File: src/rtl/alu_mdu_control_if.sv
// EX-stage bundle between the pipeline and the ALU-control / multiply-divide block.
// The master side drives the decoded instruction and operands. The slave side returns the control code, stall and result.
interface alu_mdu_control_if #(
    parameter int XLEN = 32
);
    logic            valid_in;
    logic            flush;
    logic [1:0]      ALUOp;
    logic [2:0]      funct3;
    logic [6:0]      funct7;
    logic [XLEN-1:0] op_a;
    logic [XLEN-1:0] op_b;
    logic [3:0]      alu_control;
    logic            is_mdu;
    logic            stall;
    logic [XLEN-1:0] mdu_result;
    logic            mdu_valid;

    modport master (
        output valid_in, flush, ALUOp, funct3, funct7, op_a, op_b,
        input  alu_control, is_mdu, stall, mdu_result, mdu_valid
    );

    modport slave (
        input  valid_in, flush, ALUOp, funct3, funct7, op_a, op_b,
        output alu_control, is_mdu, stall, mdu_result, mdu_valid
    );
endinterface

File: src/rtl/alu_mdu_control.sv
// RV32 ALU-control decoder plus an iterative M-extension unit (shift-add multiply, restoring divide).
// Latency: decode is combinational. An M-op takes XLEN+1 edges to DONE, or 1 edge for divide special cases.
// Backpressure: stall holds IF/ID/EX from accept until DONE.
module alu_mdu_control #(
    parameter int XLEN     = 32,
    parameter bit ENABLE_M = 1'b1,
    parameter int CNT_W    = $clog2(XLEN) + 1
) (
    input  logic              clk,
    input  logic              rst_n,
    alu_mdu_control_if.slave  bus
);
    typedef enum logic [1:0] {IDLE, MUL, DIV, DONE} state_t;

    localparam logic [XLEN-1:0] MIN_NEG = {1'b1, {(XLEN-1){1'b0}}};

    state_t            state, state_nxt;
    logic [CNT_W-1:0]  cnt;
    logic [2*XLEN-1:0] acc, acc_nxt;
    logic [XLEN-1:0]   opb_q;
    logic [2:0]        fn3_q;
    logic              neg_q;

    logic              accept, special, last_iter;
    logic              sgn_a, sgn_b, div_zero, div_ovf;
    logic [XLEN-1:0]   abs_a, abs_b, special_res;
    logic [XLEN:0]     mul_sum, div_hi;
    logic [XLEN-1:0]   div_diff;
    logic              div_ge;
    logic [2*XLEN-1:0] prod_fix;
    logic [XLEN-1:0]   q_raw, r_raw, final_res;

    // ALU-control decode; M-ops park the ALU on ADD since its result is not used
    always_comb begin
        bus.is_mdu      = ENABLE_M && (bus.ALUOp == 2'b10) && (bus.funct7 == 7'b0000001);
        bus.alu_control = 4'b0000;
        case (bus.ALUOp)
            2'b00: bus.alu_control = 4'b0010;
            2'b01: begin
                case (bus.funct3)
                    3'b000, 3'b001: bus.alu_control = 4'b0110;
                    3'b100, 3'b101: bus.alu_control = 4'b0111;
                    3'b110, 3'b111: bus.alu_control = 4'b1010;
                    default:        bus.alu_control = 4'b0000;
                endcase
            end
            2'b10: begin
                if (bus.is_mdu) begin
                    bus.alu_control = 4'b0010;
                end else begin
                    case (bus.funct3)
                        3'b000:  bus.alu_control = bus.funct7[5] ? 4'b0110 : 4'b0010;
                        3'b001:  bus.alu_control = 4'b1001;
                        3'b010:  bus.alu_control = 4'b0111;
                        3'b011:  bus.alu_control = 4'b1010;
                        3'b100:  bus.alu_control = 4'b1000;
                        3'b101:  bus.alu_control = bus.funct7[5] ? 4'b1100 : 4'b1011;
                        3'b110:  bus.alu_control = 4'b0001;
                        default: bus.alu_control = 4'b0000;
                    endcase
                end
            end
            default: bus.alu_control = 4'b0000;
        endcase
    end

    // Operand conditioning at accept: MULH/MULHSU/DIV/REM see op_a as signed, MULH/DIV/REM also op_b
    always_comb begin
        sgn_a = ((bus.funct3 == 3'b001) || (bus.funct3 == 3'b010) ||
                 (bus.funct3 == 3'b100) || (bus.funct3 == 3'b110)) && bus.op_a[XLEN-1];
        sgn_b = ((bus.funct3 == 3'b001) || (bus.funct3 == 3'b100) ||
                 (bus.funct3 == 3'b110)) && bus.op_b[XLEN-1];
        abs_a = sgn_a ? -bus.op_a : bus.op_a;
        abs_b = sgn_b ? -bus.op_b : bus.op_b;

        div_zero = (bus.op_b == '0);
        div_ovf  = !bus.funct3[0] && (bus.op_a == MIN_NEG) && (bus.op_b == '1);
        special  = bus.funct3[2] && (div_zero || div_ovf);
        if (div_zero)
            special_res = bus.funct3[1] ? bus.op_a : '1;
        else
            special_res = bus.funct3[1] ? '0 : bus.op_a;

        accept = rst_n && (state == IDLE) && bus.valid_in && bus.is_mdu && !bus.flush;
    end

    // One iteration step; acc holds {partial/remainder, multiplier/quotient}
    always_comb begin
        mul_sum  = {1'b0, acc[2*XLEN-1:XLEN]} + (acc[0] ? {1'b0, opb_q} : '0);
        div_hi   = acc[2*XLEN-1:XLEN-1];
        div_ge   = (div_hi >= {1'b0, opb_q});
        div_diff = div_hi[XLEN-1:0] - opb_q;

        acc_nxt = acc;
        if (state == MUL)
            acc_nxt = {mul_sum, acc[XLEN-1:1]};
        else if (state == DIV)
            acc_nxt = {(div_ge ? div_diff : div_hi[XLEN-1:0]), acc[XLEN-2:0], div_ge};

        last_iter = (cnt == CNT_W'(XLEN - 1));

        prod_fix = neg_q ? -acc_nxt : acc_nxt;
        q_raw    = acc_nxt[XLEN-1:0];
        r_raw    = acc_nxt[2*XLEN-1:XLEN];
        case (fn3_q)
            3'b000:                 final_res = prod_fix[XLEN-1:0];
            3'b001, 3'b010, 3'b011: final_res = prod_fix[2*XLEN-1:XLEN];
            3'b100, 3'b101:         final_res = neg_q ? -q_raw : q_raw;
            default:                final_res = neg_q ? -r_raw : r_raw;
        endcase
    end

    always_comb begin
        state_nxt = state;
        case (state)
            IDLE: begin
                if (accept)
                    state_nxt = special ? DONE : (bus.funct3[2] ? DIV : MUL);
            end
            MUL, DIV: begin
                if (bus.flush)
                    state_nxt = IDLE;
                else if (last_iter)
                    state_nxt = DONE;
            end
            default: state_nxt = IDLE;
        endcase

        bus.stall     = accept || (state == MUL) || (state == DIV);
        bus.mdu_valid = (state == DONE) && !bus.flush;
    end

    always_ff @(posedge clk or negedge rst_n) begin
        if (!rst_n) begin
            state          <= IDLE;
            cnt            <= '0;
            acc            <= '0;
            opb_q          <= '0;
            fn3_q          <= '0;
            neg_q          <= 1'b0;
            bus.mdu_result <= '0;
        end else begin
            state <= state_nxt;
            if (accept) begin
                cnt   <= '0;
                fn3_q <= bus.funct3;
                acc   <= {{XLEN{1'b0}}, abs_a};
                opb_q <= abs_b;
                // remainder follows the dividend sign, everything else follows the product/quotient sign
                neg_q <= (bus.funct3[2] && bus.funct3[1]) ? sgn_a : (sgn_a ^ sgn_b);
                if (special)
                    bus.mdu_result <= special_res;
            end else if (((state == MUL) || (state == DIV)) && !bus.flush) begin
                acc <= acc_nxt;
                cnt <= cnt + CNT_W'(1);
                if (last_iter)
                    bus.mdu_result <= final_res;
            end
        end
    end
endmodule

File: src/flat_wrapper.sv
// flat-port wrapper written by rule: the top's interface ports become plain ports
module alu_mdu_control_flat 
#(
    parameter int XLEN     = 32,
    parameter bit ENABLE_M = 1'b1,
    parameter int CNT_W    = $clog2(XLEN) + 1
)
  (clk, rst_n, bus_valid_in, bus_flush, bus_ALUOp, bus_funct3, bus_funct7, bus_op_a, bus_op_b, bus_alu_control, bus_is_mdu, bus_stall, bus_mdu_result, bus_mdu_valid);
  alu_mdu_control_if #(.XLEN(XLEN)) bus_i ();
  input  logic clk;
  input  logic rst_n;
  input wire logic [$bits(bus_i.valid_in)-1:0] bus_valid_in;
  input wire logic [$bits(bus_i.flush)-1:0] bus_flush;
  input wire logic [$bits(bus_i.ALUOp)-1:0] bus_ALUOp;
  input wire logic [$bits(bus_i.funct3)-1:0] bus_funct3;
  input wire logic [$bits(bus_i.funct7)-1:0] bus_funct7;
  input wire logic [$bits(bus_i.op_a)-1:0] bus_op_a;
  input wire logic [$bits(bus_i.op_b)-1:0] bus_op_b;
  output wire logic [$bits(bus_i.alu_control)-1:0] bus_alu_control;
  output wire logic [$bits(bus_i.is_mdu)-1:0] bus_is_mdu;
  output wire logic [$bits(bus_i.stall)-1:0] bus_stall;
  output wire logic [$bits(bus_i.mdu_result)-1:0] bus_mdu_result;
  output wire logic [$bits(bus_i.mdu_valid)-1:0] bus_mdu_valid;
  assign bus_i.valid_in = bus_valid_in;
  assign bus_i.flush = bus_flush;
  assign bus_i.ALUOp = bus_ALUOp;
  assign bus_i.funct3 = bus_funct3;
  assign bus_i.funct7 = bus_funct7;
  assign bus_i.op_a = bus_op_a;
  assign bus_i.op_b = bus_op_b;
  assign bus_alu_control = bus_i.alu_control;
  assign bus_is_mdu = bus_i.is_mdu;
  assign bus_stall = bus_i.stall;
  assign bus_mdu_result = bus_i.mdu_result;
  assign bus_mdu_valid = bus_i.mdu_valid;
  alu_mdu_control #(.XLEN(XLEN), .ENABLE_M(ENABLE_M), .CNT_W(CNT_W)) u_core (.clk(clk), .rst_n(rst_n), .bus(bus_i));
endmodule
File: config.mk
export PLATFORM = asap7
export DESIGN_NAME = alu_mdu_control_flat
export DESIGN_NICKNAME = d
export VERILOG_FILES = /design/src/rtl/alu_mdu_control_if.sv /design/src/rtl/alu_mdu_control.sv /design/src/flat_wrapper.sv
export SDC_FILE = /design/constraint.sdc
export NUM_CORES = 1
export LEC_CHECK = 0
export BUFFER_PORTS_ARGS = -buffer_cell BUFx3_ASAP7_75t_R
export CORE_ASPECT_RATIO = 1.25
export CORE_MARGIN = 1.5
export CORE_UTILIZATION = 65
export CORNER = TC
export CTS_CLUSTER_SIZE = 24
export DETAILED_ROUTE_END_ITERATION = 6
export GPL_ROUTABILITY_DRIVEN = 0
export PLACE_DENSITY_LB_ADDON = 0.25
export RECOVER_POWER = 50
export SYNTH_ARGS = -nofsm -noshare
export SYNTH_HDL_FRONTEND = slang
export SYNTH_SLANG_ARGS = --single-unit
export TNS_END_PERCENT = 100
File: constraint.sdc
# times in ps, capacitances in fF
create_clock -name clk -period 2400 [get_ports clk]
set_clock_uncertainty 20 [all_clocks]
set_input_delay 120 -clock clk [delete_from_list [all_inputs] [get_ports clk]]
set_output_delay 120 -clock clk [all_outputs]
set_load 1 [all_outputs]
File: asap7_excerpts/config.mk
# From asap7/config.mk (excerpt)
# The design's config.mk overrides what is set with ?=.
export DONT_USE_CELLS          = *x1p*_ASAP7* *xp*_ASAP7*
export DONT_USE_CELLS          += SDF* ICG*
export IO_PLACER_H             ?= M4
export IO_PLACER_V             ?= M5
export PLACE_DENSITY ?= 0.60
export MIN_ROUTING_LAYER       ?= M2
export MIN_CLK_ROUTING_LAYER   ?= M4
export MAX_ROUTING_LAYER       ?= M7
File: asap7_excerpts/tech.lef
# From asap7/lef/asap7_tech_1x_201209.lef (excerpt)
LAYER M1
  TYPE ROUTING ;
  DIRECTION VERTICAL ;
  PITCH 0.036 ;
  WIDTH 0.018 ;
END M1
LAYER M2
  TYPE ROUTING ;
  DIRECTION HORIZONTAL ;
  WIDTH 0.018 ;
  PITCH 0.045 0.036 ;
END M2
LAYER M3
  TYPE ROUTING ;
  DIRECTION VERTICAL ;
  PITCH 0.036 ;
  WIDTH 0.018 ;
END M3
LAYER M4
  TYPE ROUTING ;
  DIRECTION HORIZONTAL ;
  PITCH 0.048 ;
  WIDTH 0.024 ;
END M4
LAYER M5
  TYPE ROUTING ;
  DIRECTION VERTICAL ;
  PITCH 0.048 ;
  WIDTH 0.024 ;
END M5
LAYER M6
  TYPE ROUTING ;
  DIRECTION HORIZONTAL ;
  PITCH 0.064 ;
  WIDTH 0.032 ;
END M6
LAYER M7
  TYPE ROUTING ;
  DIRECTION VERTICAL ;
  PITCH 0.064 ;
  WIDTH 0.032 ;
  TYPE ROUTING ;
  DIRECTION VERTICAL ;
END M7
# From asap7/lef/asap7sc7p5t_28_R_1x_220121a.lef (excerpt)
SITE asap7sc7p5t
  CLASS CORE ;
  SIZE 0.054 BY 0.270 ;
END asap7sc7p5t
File: asap7_excerpts/setRC.tcl
# From asap7/setRC.tcl (excerpt)
# Resistance in kohm and capacitance in fF, per um of wire. Final timing uses extracted values instead.
set_layer_rc -layer M2 -resistance 4.62311E-02 -capacitance 1.84542E-01
set_layer_rc -layer M3 -resistance 3.63251E-02 -capacitance 1.53955E-01
set_layer_rc -layer M4 -resistance 2.03083E-02 -capacitance 1.89434E-01
set_layer_rc -layer M5 -resistance 1.93005E-02 -capacitance 1.71593E-01
set_layer_rc -layer M6 -resistance 1.18619E-02 -capacitance 1.76146E-01
set_layer_rc -layer M7 -resistance 1.25311E-02 -capacitance 1.47030E-01
set_wire_rc -signal -resistance 3.23151E-02 -capacitance 1.73323E-01
set_wire_rc -clock -resistance 5.13971E-02 -capacitance 1.44549E-01
File: asap7_excerpts/cells.lib
/* Excerpt of the cell library that the flow read, with its values unchanged. It holds, for a
   selection of cell families, the type with the most total area after synthesis (run 1). It also
   covers part of the worst setup path after synthesis (run 1). Delay tables are given for some arcs
   of that path, cut to the rows and columns near its slews and loads. Where several tables fit an
   arc's edges, the slowest sets its delay; tables that set no delay on this path are left out.
   Further tables are examples, with their first few index points only. All files have the units and
   conditions of the first. Everything else is left out. */
/* asap7/lib/NLDM/asap7sc7p5t_AO_RVT_TT_nldm_211120.lib.gz */
library (asap7sc7p5t_AO_RVT_TT_nldm_211120) {
  delay_model : table_lookup;
  capacitive_load_unit (1,ff);
  leakage_power_unit : "1pW";
  time_unit : "1ps";
  voltage_unit : "1V";
  nom_temperature : 25;
  nom_voltage : 0.7;
  operating_conditions (PVT_0P7V_25C) {
    process : 1;
    temperature : 25;
    voltage : 0.7;
  }
  lu_table_template (delay_template_7x7_x1) {
    variable_1 : input_net_transition;
    variable_2 : total_output_net_capacitance;
  }
  cell (AO21x1_ASAP7_75t_R) {
    area : 0.08748;
    leakage_power () {
      value : 121.333;
    }
    pin (Y) {
      direction : output;
      function : "(A1 * A2) + (B)";
      max_capacitance : 46.08;
      timing () {
        related_pin : "B";
        timing_sense : positive_unate;
        timing_type : combinational;
        when : "(!A1 * A2)";
        cell_fall (delay_template_7x7_x1) {
          index_1 ("10, 20");
          index_2 ("0.72, 1.44, 2.88");
          values ( \
            "22.0584, 25.1099, 30.3734", \
            "24.6174, 27.6486, 32.9208" \
          );
        }
      }
    }
    pin (A1) {
      direction : input;
      capacitance : 0.556025;
      rise_capacitance : 0.556025;
      fall_capacitance : 0.547479;
    }
    pin (A2) {
      direction : input;
      capacitance : 0.57002;
      rise_capacitance : 0.57002;
      fall_capacitance : 0.56961;
    }
    pin (B) {
      direction : input;
      capacitance : 0.570737;
      rise_capacitance : 0.56451;
      fall_capacitance : 0.570737;
    }
  }
}
/* asap7/lib/NLDM/asap7sc7p5t_OA_RVT_TT_nldm_211120.lib.gz */
library (asap7sc7p5t_OA_RVT_TT_nldm_211120) {
  lu_table_template (delay_template_7x7_x1) {
    variable_1 : input_net_transition;
    variable_2 : total_output_net_capacitance;
  }
  cell (OA211x2_ASAP7_75t_R) {
    area : 0.11664;
    pin (Y) {
      direction : output;
      function : "(A1 * B * C) + (A2 * B * C)";
      max_capacitance : 92.16;
      timing () {
        related_pin : "A1";
        timing_sense : positive_unate;
        timing_type : combinational;
        cell_fall (delay_template_7x7_x1) {
          index_1 ("10, 20, 40, 80");
          index_2 ("1.44, 2.88, 5.76");
          values ( \
            "32.9037, 36.8356, 43.1907", \
            "35.2463, 39.199, 45.577", \
            "40.2139, 44.1153, 50.442", \
            "48.3965, 52.5205, 59.0482" \
          );
        }
      }
    }
    pin (A1) {
      direction : input;
      capacitance : 0.488092;
      rise_capacitance : 0.483123;
      fall_capacitance : 0.488092;
    }
    pin (A2) {
      direction : input;
      capacitance : 0.516908;
      rise_capacitance : 0.516651;
      fall_capacitance : 0.516908;
    }
    pin (B) {
      direction : input;
      capacitance : 0.393812;
      rise_capacitance : 0.393812;
      fall_capacitance : 0.387549;
    }
    pin (C) {
      direction : input;
      capacitance : 0.404454;
      rise_capacitance : 0.404454;
      fall_capacitance : 0.395856;
    }
  }
  cell (OA21x2_ASAP7_75t_R) {
    area : 0.10206;
    leakage_power () {
      value : 177.822;
    }
    pin (Y) {
      direction : output;
      function : "(A1 * B) + (A2 * B)";
      max_capacitance : 92.16;
    }
    pin (A1) {
      direction : input;
      capacitance : 0.554684;
      rise_capacitance : 0.547145;
      fall_capacitance : 0.554684;
    }
    pin (A2) {
      direction : input;
      capacitance : 0.584891;
      rise_capacitance : 0.583924;
      fall_capacitance : 0.584891;
    }
    pin (B) {
      direction : input;
      capacitance : 0.572654;
      rise_capacitance : 0.572654;
      fall_capacitance : 0.565111;
    }
  }
}
/* asap7/lib/NLDM/asap7sc7p5t_SEQ_RVT_TT_nldm_220123.lib */
library (asap7sc7p5t_SEQ_RVT_TT_nldm_220123) {
  lu_table_template (delay_template_7x7) {
    variable_1 : input_net_transition;
    variable_2 : total_output_net_capacitance;
  }
  power_lut_template (passive_power_template_7x1) {
    variable_1 : input_transition_time;
  }
  cell (DFFASRHQNx1_ASAP7_75t_R) {
    area : 0.37908;
    leakage_power () {
      value : 288.555;
    }
    pin (QN) {
      direction : output;
      function : "IQN";
      max_capacitance : 46.08;
      timing () {
        related_pin : "CLK";
        timing_sense : non_unate;
        timing_type : rising_edge;
        cell_fall (delay_template_7x7) {
          index_1 ("5, 10");
          index_2 ("1.44, 2.88");
          values ( \
            "58.133, 67.2161", \
            "59.8579, 68.9454" \
          );
        }
      }
    }
    pin (CLK) {
      direction : input;
      capacitance : 0.462899;
      rise_capacitance : 0.462899;
      fall_capacitance : 0.461096;
      internal_power () {
        when : "(!D * !RESETN * !SETN * !QN)";
        rise_power (passive_power_template_7x1) {
          index_1 ("5, 10, 20");
          values ( \
            "0.267014, 0.264108, 0.259228" \
          );
        }
      }
    }
    pin (D) {
      direction : input;
      capacitance : 0.561679;
      rise_capacitance : 0.561679;
      fall_capacitance : 0.558755;
    }
    pin (RESETN) {
      direction : input;
      capacitance : 0.73979;
      rise_capacitance : 0.73979;
      fall_capacitance : 0.737324;
    }
    pin (SETN) {
      direction : input;
      capacitance : 1.07945;
      rise_capacitance : 1.07724;
      fall_capacitance : 1.07945;
    }
    ff (IQN,IQNN) {
      clear : "!SETN";
      clocked_on : "CLK";
      next_state : "!D";
      preset : "!RESETN";
    }
  }
}
/* asap7/lib/NLDM/asap7sc7p5t_SIMPLE_RVT_TT_nldm_211120.lib.gz */
library (asap7sc7p5t_SIMPLE_RVT_TT_nldm_211120) {
  lu_table_template (delay_template_7x7_x1) {
    variable_1 : input_net_transition;
    variable_2 : total_output_net_capacitance;
  }
  power_lut_template (power_template_7x7_x1) {
    variable_1 : input_transition_time;
    variable_2 : total_output_net_capacitance;
  }
  cell (OR3x1_ASAP7_75t_R) {
    area : 0.08748;
    pin (Y) {
      direction : output;
      function : "(A) + (B) + (C)";
      max_capacitance : 46.08;
      timing () {
        related_pin : "C";
        timing_sense : positive_unate;
        timing_type : combinational;
        cell_fall (delay_template_7x7_x1) {
          index_1 ("10, 20");
          index_2 ("0.72, 1.44");
          values ( \
            "29.074, 32.6708", \
            "31.1625, 34.7543" \
          );
        }
      }
    }
    pin (A) {
      direction : input;
      capacitance : 0.591509;
      rise_capacitance : 0.591509;
      fall_capacitance : 0.589412;
    }
    pin (B) {
      direction : input;
      capacitance : 0.553062;
      rise_capacitance : 0.541743;
      fall_capacitance : 0.553062;
    }
    pin (C) {
      direction : input;
      capacitance : 0.553348;
      rise_capacitance : 0.540973;
      fall_capacitance : 0.553348;
    }
  }
  cell (XNOR2x2_ASAP7_75t_R) {
    area : 0.16038;
    leakage_power () {
      value : 236.537;
    }
    pin (Y) {
      direction : output;
      function : "(A * B) + (!A * !B)";
      max_capacitance : 92.16;
      internal_power () {
        related_pin : "B";
        when : "!A";
        rise_power (power_template_7x7_x1) {
          index_1 ("5, 10, 20");
          index_2 ("1.44, 2.88, 5.76");
          values ( \
            "0.489691, 0.497529, 0.505231", \
            "0.485732, 0.493245, 0.500665", \
            "0.479902, 0.487415, 0.495257" \
          );
        }
      }
    }
    pin (A) {
      direction : input;
      capacitance : 0.972655;
      rise_capacitance : 0.968393;
      fall_capacitance : 0.972655;
    }
    pin (B) {
      direction : input;
      capacitance : 0.940348;
      rise_capacitance : 0.940348;
      fall_capacitance : 0.83577;
    }
  }
}
* Word level (Yosys, flattened, before mapping)
Index checks and enable logic that the tools add are counted.
** Storage, ports and cells
- Bits in registers :: 140
- Input port bits :: 80
- Output and inout port bits :: 39
- Word-level logic and storage cells :: 114
** Cells by class
- Add/subtract/negate cells :: 8
- Order comparisons :: 1
- Equal/unequal tests :: 24
- Muxes and demuxes :: 34
- Bitwise logic cells :: 1
- Reduce and logical (&&, ||, !) cells :: 39
** Operators by type and width (number)
- 32-bit 2-to-1 mux :: 13
- 64-bit 2-to-1 mux :: 5
- 32-bit negator :: 4
- 32-bit case mux with 3 select lines :: 1
- 32-bit equality test (second input constant) :: 2
- 64-bit negator :: 1
- 32-bit by 33-bit adder with 33-bit output :: 1
- 33-bit by 32-bit greater-or-equal comparator with 1-bit output :: 1
- 32-bit zero test :: 1
- 32-bit subtractor :: 1
- 4-bit case mux with 7 select lines :: 1
- 4-bit case mux with 3 select lines :: 2
- 3-bit equality test (second input constant) :: 6
- 1-bit logical AND :: 13
- 3-bit by 2-bit equality test with 1-bit output (second input constant) :: 4
- 6-bit 2-to-1 mux :: 2
- 2-bit 2-to-1 mux :: 5
- 2-bit OR reduction :: 5
- 1-bit logical OR :: 9
- 7-bit by 1-bit equality test with 1-bit output (second input constant) :: 1
- 6-bit by 1-bit adder with 6-bit output (second input constant) :: 1
- 2-bit equality test (second input constant) :: 3
- 3-bit by 1-bit equality test with 1-bit output (second input constant) :: 2
- 6-bit by 5-bit equality test with 1-bit output (second input constant) :: 1
- 16 further kinds :: 22

* Logic depth before layout (Yosys ltp)
Gate-level depths: netlist (run 1).
- Depth in word-level cells :: 10
- Gate-level depth with buffers :: 23
- Mapped depth without buffers :: 18

* Least setup slack after synthesis (run 1)
No wires, ideal clock.
- Path type :: register -> register
- Start :: register u_core.acc[0]
- End :: register, netlist name u_core.bus.mdu_result[31]
- Library setup time :: 8.5 ps
- Data arrival time :: 811.8 ps
- Required time :: 2371.5 ps
- Path slack :: 1559.7 ps
- Stages on the path, launching flop included :: 23
- Buffers on the path :: 5
- Clock period less this slack :: 840.3 ps
- Cell sequence :: DFFASRHQNx1 -> BUFx2 -> BUFx2 -> BUFx2 -> BUFx2 -> BUFx2 -> OR2x2 -> FAx1 -> INVx1 -> OR4x1 -> OA21x2 -> AND3x1 -> OA21x2 -> OA211x2 -> OA211x2 -> AO221x1 -> OR3x1 -> OR4x1 -> OR4x1 -> OA211x2 -> AO21x1 -> OR5x1 -> OA211x2
** Between the ends
- Word-level cells in the longest chain between the ends :: 9
- Elaborated cells between the ends (all ways) :: 14
- Those cells by class :: 4 x add/sub; 10 x mux
** RTL lines
- from (decl) :: line alu_mdu_control.sv:19 : logic [2*XLEN-1:0] acc, acc_nxt;
- from (signal assigned) :: line alu_mdu_control.sv:147 : acc <= {{XLEN{1'b0}}, abs_a};
- from (signal assigned) :: line alu_mdu_control.sv:154 : acc <= acc_nxt;
- 32-bit 2-to-1 mux :: line alu_mdu_control.sv:89 : mul_sum = {1'b0, acc[2*XLEN-1:XLEN]} + (acc[0] ? {1'b0, opb_q} : '0);
- 32-bit by 33-bit adder with 33-bit output :: line alu_mdu_control.sv:89
- 64-bit 2-to-1 mux * :: line alu_mdu_control.sv:95 : if (state == MUL)
- 64-bit negator, or another cell as far along :: line alu_mdu_control.sv:102 : prod_fix = neg_q ? -acc_nxt : acc_nxt;
- 64-bit 2-to-1 mux, or another cell as far along :: line alu_mdu_control.sv:102
- 32-bit case mux with 3 select lines * :: line alu_mdu_control.sv:105 : case (fn3_q)
- 32-bit 2-to-1 mux * :: line alu_mdu_control.sv:156 : if (last_iter)
- 32-bit 2-to-1 mux * :: line alu_mdu_control.sv:153 : end else if (((state == MUL) || (state == DIV)) && !bus.flush) begin
- 32-bit 2-to-1 mux * :: line alu_mdu_control.sv:144 : if (accept) begin
Every way passes the cells marked *; elsewhere a longest branch is shown, timed or not. The select of a mux whose other input is x is not followed.
A chain may end at the register's enable or synchronous reset.

* Worst setup path in the final report (run 1)
- Start :: register u_core.acc[0]
- End :: register, netlist name u_core.bus.mdu_result[27]
** Between the ends
- Word-level cells in the longest chain between the ends :: 9
- Elaborated cells between the ends (all ways) :: 14
- Those cells by class :: 4 x add/sub; 10 x mux
** RTL lines (line)
- 32-bit 2-to-1 mux :: alu_mdu_control.sv:89
- 32-bit by 33-bit adder with 33-bit output :: alu_mdu_control.sv:89
- 64-bit 2-to-1 mux * :: alu_mdu_control.sv:95
- 64-bit negator or 32-bit negator (tied branches) :: alu_mdu_control.sv:102, alu_mdu_control.sv:109
- 64-bit 2-to-1 mux or 32-bit 2-to-1 mux (tied branches) :: alu_mdu_control.sv:102, alu_mdu_control.sv:109
- 32-bit case mux with 3 select lines * :: alu_mdu_control.sv:105
- 32-bit 2-to-1 mux * :: alu_mdu_control.sv:156
- 32-bit 2-to-1 mux * :: alu_mdu_control.sv:153
- 32-bit 2-to-1 mux * :: alu_mdu_control.sv:144
Marks and branches as above.

* The excerpt's cells in the synthesized netlist (run 1)
** Instances and area
- DFFASRHQNx1 :: number 140, area of all instances 53.071 um2
- XNOR2x2 :: number 177, area of all instances 28.387 um2
- AO21x1 :: number 230, area of all instances 20.120 um2
- OA21x2 :: number 166, area of all instances 16.942 um2
- OR3x1 :: number 137, area of all instances 11.985 um2
- OA211x2 :: number 67, area of all instances 7.815 um2
- other types (36) :: number 1616, area of all instances 166.868 um2
- total :: number 2533, area of all instances 305.189 um2

* Worst setup path after synthesis (run 1), arc by arc
No wires, ideal clock.
** Start of the path
- Path type :: register -> register
- Launch clock arrival :: 0.0 ps
** Arc by arc
- DFFASRHQNx1 :: pins CLK -> QN, transitions rise -> fall, slew at the input 0.0 ps, fanout 3, load 1.62 fF, arc delay 57.6 ps
- BUFx2 :: pins A -> Y, transitions fall -> fall, slew at the input 29.1 ps, fanout 10, load 6.85 fF, arc delay 36.9 ps
- BUFx2 :: pins A -> Y, transitions fall -> fall, slew at the input 27.5 ps, fanout 10, load 6.97 fF, arc delay 36.6 ps
- BUFx2 :: pins A -> Y, transitions fall -> fall, slew at the input 27.9 ps, fanout 10, load 6.81 fF, arc delay 36.4 ps
- BUFx2 :: pins A -> Y, transitions fall -> fall, slew at the input 27.3 ps, fanout 10, load 6.99 fF, arc delay 36.6 ps
- BUFx2 :: pins A -> Y, transitions fall -> fall, slew at the input 27.9 ps, fanout 10, load 7.37 fF, arc delay 37.4 ps
- OR2x2 :: pins B -> Y, transitions fall -> fall, slew at the input 29.1 ps, fanout 1, load 1.49 fF, arc delay 30.2 ps
- FAx1 :: pins CI -> CON, transitions fall -> rise, slew at the input 11.8 ps, fanout 2, load 1.59 fF, arc delay 27.6 ps
- INVx1 :: pins A -> Y, transitions rise -> fall, slew at the input 54.6 ps, fanout 4, load 2.29 fF, arc delay 24.6 ps
- OR4x1 :: pins D -> Y, transitions fall -> fall, slew at the input 27.6 ps, fanout 1, load 0.57 fF, arc delay 40.0 ps
- OA21x2 :: pins B -> Y, transitions fall -> fall, slew at the input 13.1 ps, fanout 3, load 1.64 fF, arc delay 20.2 ps
- AND3x1 :: pins C -> Y, transitions fall -> fall, slew at the input 12.0 ps, fanout 4, load 2.58 fF, arc delay 24.3 ps
- OA21x2 :: pins A1 -> Y, transitions fall -> fall, slew at the input 20.2 ps, fanout 4, load 2.73 fF, arc delay 30.8 ps
- OA211x2 :: pins A1 -> Y, transitions fall -> fall, slew at the input 15.8 ps, fanout 4, load 3.06 fF, arc delay 38.6 ps
- OA211x2 :: pins A1 -> Y, transitions fall -> fall, slew at the input 21.1 ps, fanout 1, load 0.48 fF, arc delay 32.9 ps
- AO221x1 :: pins C -> Y, transitions fall -> fall, slew at the input 12.3 ps, fanout 2, load 1.79 fF, arc delay 36.2 ps
- OR3x1 :: pins C -> Y, transitions fall -> fall, slew at the input 19.3 ps, fanout 2, load 1.14 fF, arc delay 33.1 ps
- OR4x1 :: pins D -> Y, transitions fall -> fall, slew at the input 15.4 ps, fanout 4, load 2.15 fF, arc delay 46.0 ps
- OR4x1 :: pins C -> Y, transitions fall -> fall, slew at the input 23.9 ps, fanout 3, load 2.82 fF, arc delay 50.2 ps
- OA211x2 :: pins A1 -> Y, transitions fall -> fall, slew at the input 28.4 ps, fanout 1, load 0.57 fF, arc delay 35.0 ps
- AO21x1 :: pins B -> Y, transitions fall -> fall, slew at the input 12.6 ps, fanout 1, load 0.47 fF, arc delay 21.7 ps
- OR5x1 :: pins C -> Y, transitions fall -> fall, slew at the input 8.3 ps, fanout 1, load 0.40 fF, arc delay 41.7 ps
- OA211x2 :: pins C -> Y, transitions fall -> fall, slew at the input 13.7 ps, fanout 1, load 0.56 fF, arc delay 37.4 ps
** At the end point
- Data arrival time :: 811.8 ps
- Required time :: 2371.5 ps
- Path slack :: 1559.7 ps

==> flow_summary.toml, run 1 <==
[worst_setup_path]
startpoint_type = "flop"
critPathMaxFanout = 106
required_ps = 2434
crit_chain = "BUFx6f, NOR3x1, OR4x1, OR3x1, AO211x2, AO21x1, OA21x2, XNOR2x2, AO22x1, OR2x2, OR5x1, OA21x2, OR5x1, OA221x2, AO21x1, OAI22x1"
crit_path_end_kind = "flop"
cp.arrival_ps = 901
max_stage_delay_ps = 121
worstSetupPathType = "flop to flop"
r2r_slack_ps = 1533
cpMaxStageDelayCell = "DFFASRHQNx1"

[pwr]
seq_power_share = 0.248
p_leak_nw = 298
p_sw_frac = 0.379
intPower_mw = 0.160
powerDensity_nw_per_um2 = 801
clkPwrFrac = 0.355
vdd_drop_max_v = 0.000558
p_sw_mw = 0.0975
power_frac_comb = 0.397

[logic_synthesis]
netlist.area_leader.share = 0.174
synthAdderAreaFrac = 0.0284
syn_inst = 2533
synth_compound_area_frac = 0.327
synth_comb_area_leader = "compound AO/OA/AOI/OAI gates"
synth-seq-area-share = 0.174
yosysUniqueCellTypes = 42
synthFlopType = "DFFASRHQNx1"
yosys_warnings = 1
yosys.area.top_type = "DFFASRHQNx1"
syn_area_per_cell_sq_um = 0.120
ys_top_cells_by_count = "AO21x1 (230), BUFx2 (191), XNOR2x2 (177), OA21x2 (166), INVx1 (153)"
synthMostInstantiatedCell = "AO21x1"
yosys-top-cells-area = "DFFASRHQNx1 (17%), XNOR2x2 (9.3%), AO21x1 (6.6%)"
ys_ff_latch = 140
syn_area_sq_um = 305
synth_xor_area_frac = 0.117
yosys.area_share.simple = 0.285
ys_async_sr_fraction = 1.00

[cells_and_area]
n_fill_cell = 2482
antennaDiodeCount = 0
post-route-util = 0.692
drive_above_1_share = 0.375
nets = 2711
area_growth_pct = 5.31

[placement]
dp_hpwl_um = 6710
numPortBuffers = 118

[drt]
via_per_inst = 9.42
drt_pass1_iterations = 5
drcViolationCount = 0
drtAntennaViolNets = 0
vias = 26600
wire_per_inst_um = 3.09
m4WireLength_um = 1130
wl_m2_um = 2490
drtIter0Drc = 641
m3WireLength_um = 4630
routed_wl_um = 8720

[floorplan]
core-area_sq_um = 465
io_pins = 119
die_w_um = 22.4
fp.dieH_um = 27.2
rows = 89
start_util = 0.657
die_area_sq_um = 609

[grt]
grt_pass1_vias = 23300
grt_start_max_net_pins = 107
grt_use_total = 0.167
grt_pass1_wl_um = 12900
grt_overflow = 0

[clock_tree]
cts_buffers = 17
h-tree-depth = 4
cts_setup_buffers = 0
cts_tree = "built"
cts_root_buffer = "BUFx8"
clock_latency_ps = 86
path_clk_slew_ps = 14
cts_max_path_buffers = 2
hold_buffers = 0
cts_resized = 0
cts_num_sinks = 140

[sta]
fin_tns_setup_ps = 0
rsz0062_at_grt = "false"
drv_slew = 0
finalHoldViolCount = 0
max_freq_mhz = 1150
min_period_over_period = 0.361
setup_viol = 0
whs_ps = 31.7
min_period_ps = 867
relSlewSlack = 0.0134
tightest_slew_ps = 316

[worst_hold_path]
hold_class = "input pin to async pin"

[run_status]
status = "complete, no violations"

[run]
maxCapViolCount = 0
cell usage in the layout, fill, tap and decap left out, types with 17 or more instances in the layout:
cell           n
AND2x2       146
AND3x1       140
AND4x1        45
AND5x1        17
AO21x1       228
AO221x1       52
AO22x1        22
AO31x2        18
AO32x1        21
AOI211x1      19
AOI21x1       82
BUFx2         23
BUFx3        107
DFFASRHQNx1  140
INVx1        151
MAJx2         63
NAND2x1      138
NOR2x1        88
NOR3x1        30
OA211x2       67
OA21x2       166
OA31x2        19
OAI21x1       55
OAI22x1       25
OR2x2         75
OR3x1        137
OR4x1         61
OR5x1         29
TIEHIx1      140
XNOR2x2      177
XOR2x2        46
layer usage:
| layer | vias to the layer above | GRT usage | share of wire |
|---|---|---|---|
| M1 | 9298 | - | - |
| M2 | 14400 | 0.334 | 0.29 |
| M3 | 2538 | 0.376 | 0.53 |
| M4 | 327 | 0.0332 | 0.13 |
| M5 | 22 | 0.0524 | 0.047 |
| M6 | 16 | 0.00252 | 0.0019 |
| M7 | - | 0.00847 | 0.0056 |
power groups by stage:
| stage | Combinational, mW | Sequential, mW | Clock [mW] |
|---|---|---|---|
| finish | 0.102 | 0.0638 | 0.0914 |
| global route | 0.105 | 0.0640 | 0.0939 |
| CTS | 0.101 | 0.0635 | 0.0914 |
| detailed placement | 0.100 | 0.0645 | 0 |
| global placement | 0.0995 | 0.0644 | 0 |
| floorplan | 0.0868 | 0.0609 | 0 |
final timing paths:
kind	start	depth (start not counted)	end
max in group asynchronous	rst_n	2	u_core.opb_q[2]$_DFFE_PN0P_
min in group clk	u_core.bus.mdu_result[27]$_DFFE_PN0P_	1	u_core.bus.mdu_result[27]$_DFFE_PN0P_
worst min register to register	u_core.bus.mdu_result[27]$_DFFE_PN0P_	1	u_core.bus.mdu_result[27]$_DFFE_PN0P_
worst min-delay path	rst_n	1	u_core.acc[24]$_DFFE_PN0P_
worst max register to register	u_core.acc[0]$_DFFE_PN0P_	16	u_core.bus.mdu_result[27]$_DFFE_PN0P_
worst max-delay path	u_core.acc[0]$_DFFE_PN0P_	16	u_core.bus.mdu_result[27]$_DFFE_PN0P_
final cells by class:
| type | count | area (sq um) | area share |
|---|---|---|---|
| multi-input combinational | 2046 | 231 | 0.720 |
| sequential | 140 | 53.1 | 0.165 |
| timing repair buffer | 131 | 11.3 | 0.0352 |
| inverter | 153 | 6.72 | 0.0209 |
| tie | 140 | 6.12 | 0.0191 |
| clock buffer | 20 | 5.79 | 0.0180 |
| tap | 178 | 5.19 | 0.0162 |
| clock inverter | 12 | 1.87 | 0.00581 |
kinds of logic (layout without fill, tap and decap cells):
logic type | count (synthesis) | in the layout
AND/OR/NAND/NOR | 922 | 922
adder cells (fa/ha/maj) | 65 | 65
other | 1 | 140
flip-flops | 140 | 140
XOR/XNOR | 223 | 223
buffers and inverters | 346 | 316
AO/OA/AOI/OAI | 836 | 836
stage by stage:
stage	cells	area (sq um)	power, mW	setup slack [ps]
final	2820	321	0.257	1533
after global routing	2820	321	0.263	1529
after floorplan	2672	311	0.148	1560
after CTS	2820	322	0.256	1555
after detailed placement	2788	314	0.165	1489
after global placement	2788	314	0.164	1496
critical path: cells and delay by family (launching register included):
kind	cells	cell delay, ps
and+or+nand+nor	6	313
AOI/OAI and AO/OA	8	246
DFF	1	121
buffers and inverters	1	69
xor gates and xnor gates	1	25
state kept, by name, indices dropped and copies added (netlist names):
| name | cells |
|---|---|
| u_core.acc | 64 |
| u_core.neg_q | 1 |
| u_core.cnt | 6 |
| u_core.fn3_q | 3 |
| u_core.state | 2 |
| u_core.bus.mdu_result | 32 |
| u_core.opb_q | 32 |
Note: power is estimated with default switching activity, not from simulation.
==> run 2: changes to the inputs <==
CORE_UTILIZATION = 57   (was 65)
clock period = 775 ps   (was 2400 ps; I/O delays follow)
==> flow_summary.toml, run 2 (synthesis results as in run 1) <==
[run_status]
status = "complete, no violations"

[cells_and_area]
nets = 2936
largest_reg_flops = 64
antennaDiodeCount = 0
drive_above_1_share = 0.424
final_common_cell = "AO21x1"
reg.largest.list = "u_core.acc x64, u_core.bus.mdu_result x32, u_core.opb_q x32"
regMostFlops = "u_core.acc"
final_cell_mix = "AO21x1 (228), BUFx3 (224), XNOR2x2 (177), OA21x2 (166), INVx1 (151)"
area_growth_pct = 11.3

[pwr]
p_sw_mw = 0.300
p_sw_frac = 0.370
powerDensity_nw_per_um2 = 2390
intPower_mw = 0.511
clkPwrFrac = 0.340
power_frac_comb = 0.426
p_leak_nw = 331
seq_power_share = 0.234
vdd_drop_max_v = 0.00180

[worst_hold_path]
holdCritStartpoint = "bus_op_b[31]"
hold_class = "input pin to flop"
holdPathStages = 4
whs_endpoint = "u_core.opb_q[31]$_DFFE_PN0P_"

[drt]
drtIter0Drc = 710
vias = 27100
via_per_inst = 8.86
routed_wl_um = 9140
wire_per_inst_um = 2.99
drtAntennaViolNets = 0
drcViolationCount = 0
drt_pass1_iterations = 4

[sta]
max_freq_mhz = 1310
drv_slew = 0
fin_tns_setup_ps = 0
rsz0062_at_grt = "false"
setup_ws_ps = 13.5
min_period_ps = 761
setup_viol = 0
relSlewSlack = 0.0220
min_period_over_period = 0.983
finalHoldViolCount = 0
tightest_slew_ps = 313

[clock_tree]
clock_latency_ps = 83
cts_buffers = 17
cts_setup_buffers = 0
h-tree-depth = 4
cts_max_path_buffers = 2
hold_buffers = 97
cts_root_buffer = "BUFx8"
cts_tree = "built"
cts_resized = 0
cts_num_sinks = 140
path_clk_slew_ps = 14

[run]
maxCapViolCount = 0

[worst_setup_path]
timing.rr.end = "u_core.bus.mdu_result[31]$_DFFE_PN0P_"
crit_path_end_kind = "flop"
cp.arrival_ps = 814
max_stage_delay_ps = 88
r2r-start = "u_core.acc[0]$_DFFE_PN0P_"
critPathMaxFanout = 56
crit_chain = "BUFx6f, BUFx6f, AO21x1, AND2x2, AO21x1, AND2x2, OA211x2, OA211x2, AO221x1, OR3x1, OR4x1, OR4x1, OA211x2, AO21x1, OR5x1, OA211x2"
reg2reg_depth = 16
cpMaxStageDelayCell = "DFFASRHQNx1"
critPathBufInv = 2
path_common_cell = "OA211x2"
required_ps = 828
worstSetupPathType = "flop to flop"
r2r_slack_ps = 14
critPathTopFamily = "compound AO/OA/AOI/OAI gates"
startpoint_type = "flop"

[grt]
grt_overflow = 0
grt_pass1_wl_um = 13500
grt_start_max_net_pins = 79
grt_pass1_vias = 23700
grt_use_total = 0.156

[floorplan]
die_area_sq_um = 684
die_w_um = 23.7
fp.dieH_um = 28.9
core-area_sq_um = 530
start_util = 0.575
io_pins = 119
rows = 95

[placement]
numPortBuffers = 118
dp_hpwl_um = 7260
dp_slack_ps = 17.2
## run 2: cell count changes in the layout (fill, tap and decap cells not counted), sizes merged
cell,before,now
CKINVDC,3,0
INV,162,161
BUF,151,378
## run 2: worst max path at each step
stage	startpoint	endpoint	cells past startpoint
2_1_floorplan	u_core.acc[0]$_DFFE_PN0P_	u_core.bus.mdu_result[31]$_DFFE_PN0P_	22
3_3_place_gp	bus_op_b[3]	u_core.bus.mdu_result[28]$_DFFE_PN0P_	15
3_5_place_dp	bus_op_b[3]	u_core.bus.mdu_result[28]$_DFFE_PN0P_	15
4_1_cts	u_core.acc[0]$_DFFE_PN0P_	u_core.bus.mdu_result[31]$_DFFE_PN0P_	17
5_1_grt	u_core.acc[0]$_DFFE_PN0P_	u_core.bus.mdu_result[31]$_DFFE_PN0P_	16
6_report	u_core.acc[0]$_DFFE_PN0P_	u_core.bus.mdu_result[31]$_DFFE_PN0P_	16
## run 2: area by class of cell
cell class / count / area [sq um]
tie cells: 140 / 6.12
multi-input cells: 2046 / 231
clock inverters: 8 / 0.714
inverters: 153 / 6.72
flip-flops and latches: 140 / 53.1
clock buffers: 22 / 6.07
repair buffers: 356 / 30.2
well taps: 190 / 5.54
fillers: 2846 / 191
## run 2: power by group through the flow
stage	clock (mW)	combinational (mW)	sequential [mW]
finish	0.276	0.346	0.190
global route	0.284	0.356	0.191
CTS	0.276	0.342	0.190
detailed placement	0	0.333	0.193
global placement	0	0.330	0.193
floorplan	0	0.270	0.189
## run 2: through the flow
step / hold slack [ps] / utilization / power (mW) / cell area, sq um / std cells
2_1_floorplan: -2.41 / - / 0.459 / 312 / 2672
3_3_place_gp: 36.9 / 0.615 / 0.522 / 326 / 2928
3_5_place_dp: 37.9 / 0.615 / 0.525 / 326 / 2928
4_1_cts: 0.0118 / 0.641 / 0.808 / 340 / 3055
5_1_grt: 0.915 / 0.640 / 0.831 / 340 / 3055
6_report: 3.25 / 0.640 / 0.812 / 340 / 3055
## run 2: layer usage
metal  track usage  wire length [um]  part of all wire
M6               0                 4           0.00044
M5          0.0481               403             0.044
M2           0.323              2800              0.31
M4          0.0271              1040              0.11
M7               0                 0                 0
M3           0.352              4890              0.54
## run 2: worst min-delay path: cells and delay by family
kind                   cells  cell delay [ps]
AOI/OAI and AO/OA          2               40
buffers and inverters      2               39
==> run 3: changes to the inputs <==
CORE_UTILIZATION = 40   (was 57)
==> flow_summary.toml, run 3 (synthesis results as in run 1) <==
[run_status]
status = "finished, violations left"
violations = "max-slew violations"

[sta]
whs_ps = 7.03
min_period_over_period = 0.995
tightest_slew_ps = 397
finalHoldViolCount = 0
rsz0062_at_grt = "false"
fin_tns_setup_ps = 0
min_period_ps = 771
drv_slew = 77
setup_viol = 0
max_freq_mhz = 1300
relSlewSlack = -0.241

[worst_setup_path]
critPathBufInv = 2
crit_path_end_kind = "flop"
cpMaxStageDelayCell = "DFFASRHQNx1"
max_stage_delay_ps = 77
critPathTopFamily = "simple AND/OR/NAND/NOR gates"
required_ps = 830
cp.arrival_ps = 826
startpoint_type = "flop"
crit_chain = "BUFx24, BUFx12f, OR5x1, AND3x1, OR2x2, AO21x1, OA21x2, XNOR2x2, AO22x1, OR2x2, OR5x1, OR4x1, OA211x2, AO21x1, OR5x1, OA211x2"
critPathMaxFanout = 67
worstSetupPathType = "flop to flop"
path_common_cell = "OR5x1"

[grt]
use_m2 = 0.268
grt_pass1_wl_um = 14300
grt_pass1_vias = 23700
grt_most_used_layer = "M2"
grt_overflow = 0
grt_use_m3 = 0.264
grt_start_max_net_pins = 79
grt_use_total = 0.123
use_m4 = 0.0334

[cells_and_area]
final_common_cell = "AO21x1"
regMostFlops = "u_core.acc"
nets = 2977
area_growth_pct = 13.0
antennaDiodeCount = 0
final_cell_mix = "AO21x1 (228), BUFx3 (220), XNOR2x2 (177), OA21x2 (166), BUFx2 (165)"
post-route-util = 0.458
largest_reg_flops = 64
reg.largest.list = "u_core.acc x64, u_core.bus.mdu_result x32, u_core.opb_q x32"
fin_area_sq_um = 345
drive_above_1_share = 0.433
fin_cells = 3134

[placement]
numPortBuffers = 118
postPlaceCellArea_sq_um = 327
placed_cells = 2958
dp_hpwl_um = 7710

[drt]
via_per_inst = 8.71
routed_wl_um = 9920
drt_pass1_iterations = 5
drcViolationCount = 0
drtIter0Drc = 673
drtAntennaViolNets = 0
wire_per_inst_um = 3.16
vias = 27300

[clock_tree]
cts_num_sinks = 140
cts_max_path_buffers = 2
h-tree-depth = 4
cts_tree = "built"
cts_buffers = 17
clock_latency_ps = 86
cts_root_buffer = "BUFx8"
path_clk_slew_ps = 14

[floorplan]
start_util = 0.405
die_w_um = 27.7
fp.dieH_um = 33.9
rows = 113
core-area_sq_um = 753
io_pins = 119
die_area_sq_um = 939

[pwr]
p_leak_nw = 334
vdd_drop_max_v = 0.00190
powerDensity_nw_per_um2 = 2420

[worst_hold_path]
hold_class = "input pin to flop"

[run]
maxCapViolCount = 0
## run 3: changes by cell type in the layout (fill, tap and decap cells not counted), sizes merged
cell | before | now
CKINVDC | 0 | 2
BUF | 378 | 419
## run 3: final cells by class
class | instances | area (sq um)
clock buffer | 22 | 6.04
clock inverter | 10 | 1.37
fill | 3887 | 408
inverter | 153 | 6.74
multi-input combinational | 2046 | 231
sequential | 140 | 53.1
tap | 226 | 6.59
tie | 140 | 6.12
timing repair buffer | 397 | 33.5
## run 3: final timing paths
check                                                   endpoint                                  from  slack, ps  depth (start not counted)
max in group asynchronous            u_core.opb_q[3]$_DFFE_PN0P_                                 rst_n        405                          5
setup / recovery           u_core.bus.mdu_result[31]$_DFFE_PN0P_             u_core.acc[0]$_DFFE_PN0P_          4                         16
min in group asynchronous  u_core.bus.mdu_result[20]$_DFFE_PN0P_                                 rst_n         12                          4
setup reg to reg           u_core.bus.mdu_result[31]$_DFFE_PN0P_             u_core.acc[0]$_DFFE_PN0P_          4                         16
hold / removal                         u_core.acc[4]$_DFFE_PN0P_                           bus_op_a[4]          7                          4
hold reg to reg             u_core.bus.mdu_result[3]$_DFFE_PN0P_  u_core.bus.mdu_result[3]$_DFFE_PN0P_         37                          1
## run 3: power by group
part	internal [mW]	switching [mW]	total (mW)
Combinational	0.174	0.182	0.356
Clock	0.170	0.117	0.287
Sequential	0.174	0.0166	0.190
## run 3: timing repair
item	CTS	global route
setup buffers	0	0
gates resized for setup	0	2
hold endpoints to repair	103	0
endpoints found under the setup margin	0	2
hold buffers	143	0
## run 3: layer usage
layer / wire, um / vias up / share of wire
M1: - / 9831 / -
M2: 3450 / 15300 / 0.35
M3: 5090 / 1996 / 0.51
M4: 1060 / 204 / 0.11
M5: 298 / 5 / 0.030
M6: 4 / 4 / 0.00040
M7: 12 / - / 0.0012
## run 3: worst reg2reg max path: stages, from the launching register on
cell and delay [ps]:
DFFASRHQNx1 77, BUFx24 42, BUFx12f 95, OR5x1 58, AND3x1 30, OR2x2 27, AO21x1 31, OA21x2 30
XNOR2x2 26, AO22x1 32, OR2x2 34, OR5x1 60, OR4x1 53, OA211x2 37, AO21x1 22, OR5x1 47
OA211x2 40
## run 3: stage by stage
stage	setup slack [ps]	total power, mW
floorplan	0.578	0.459
global placement	26.9	0.529
detailed placement	18.7	0.530
CTS	30.6	0.830
global route	1.61	0.856
finish	4.01	0.833
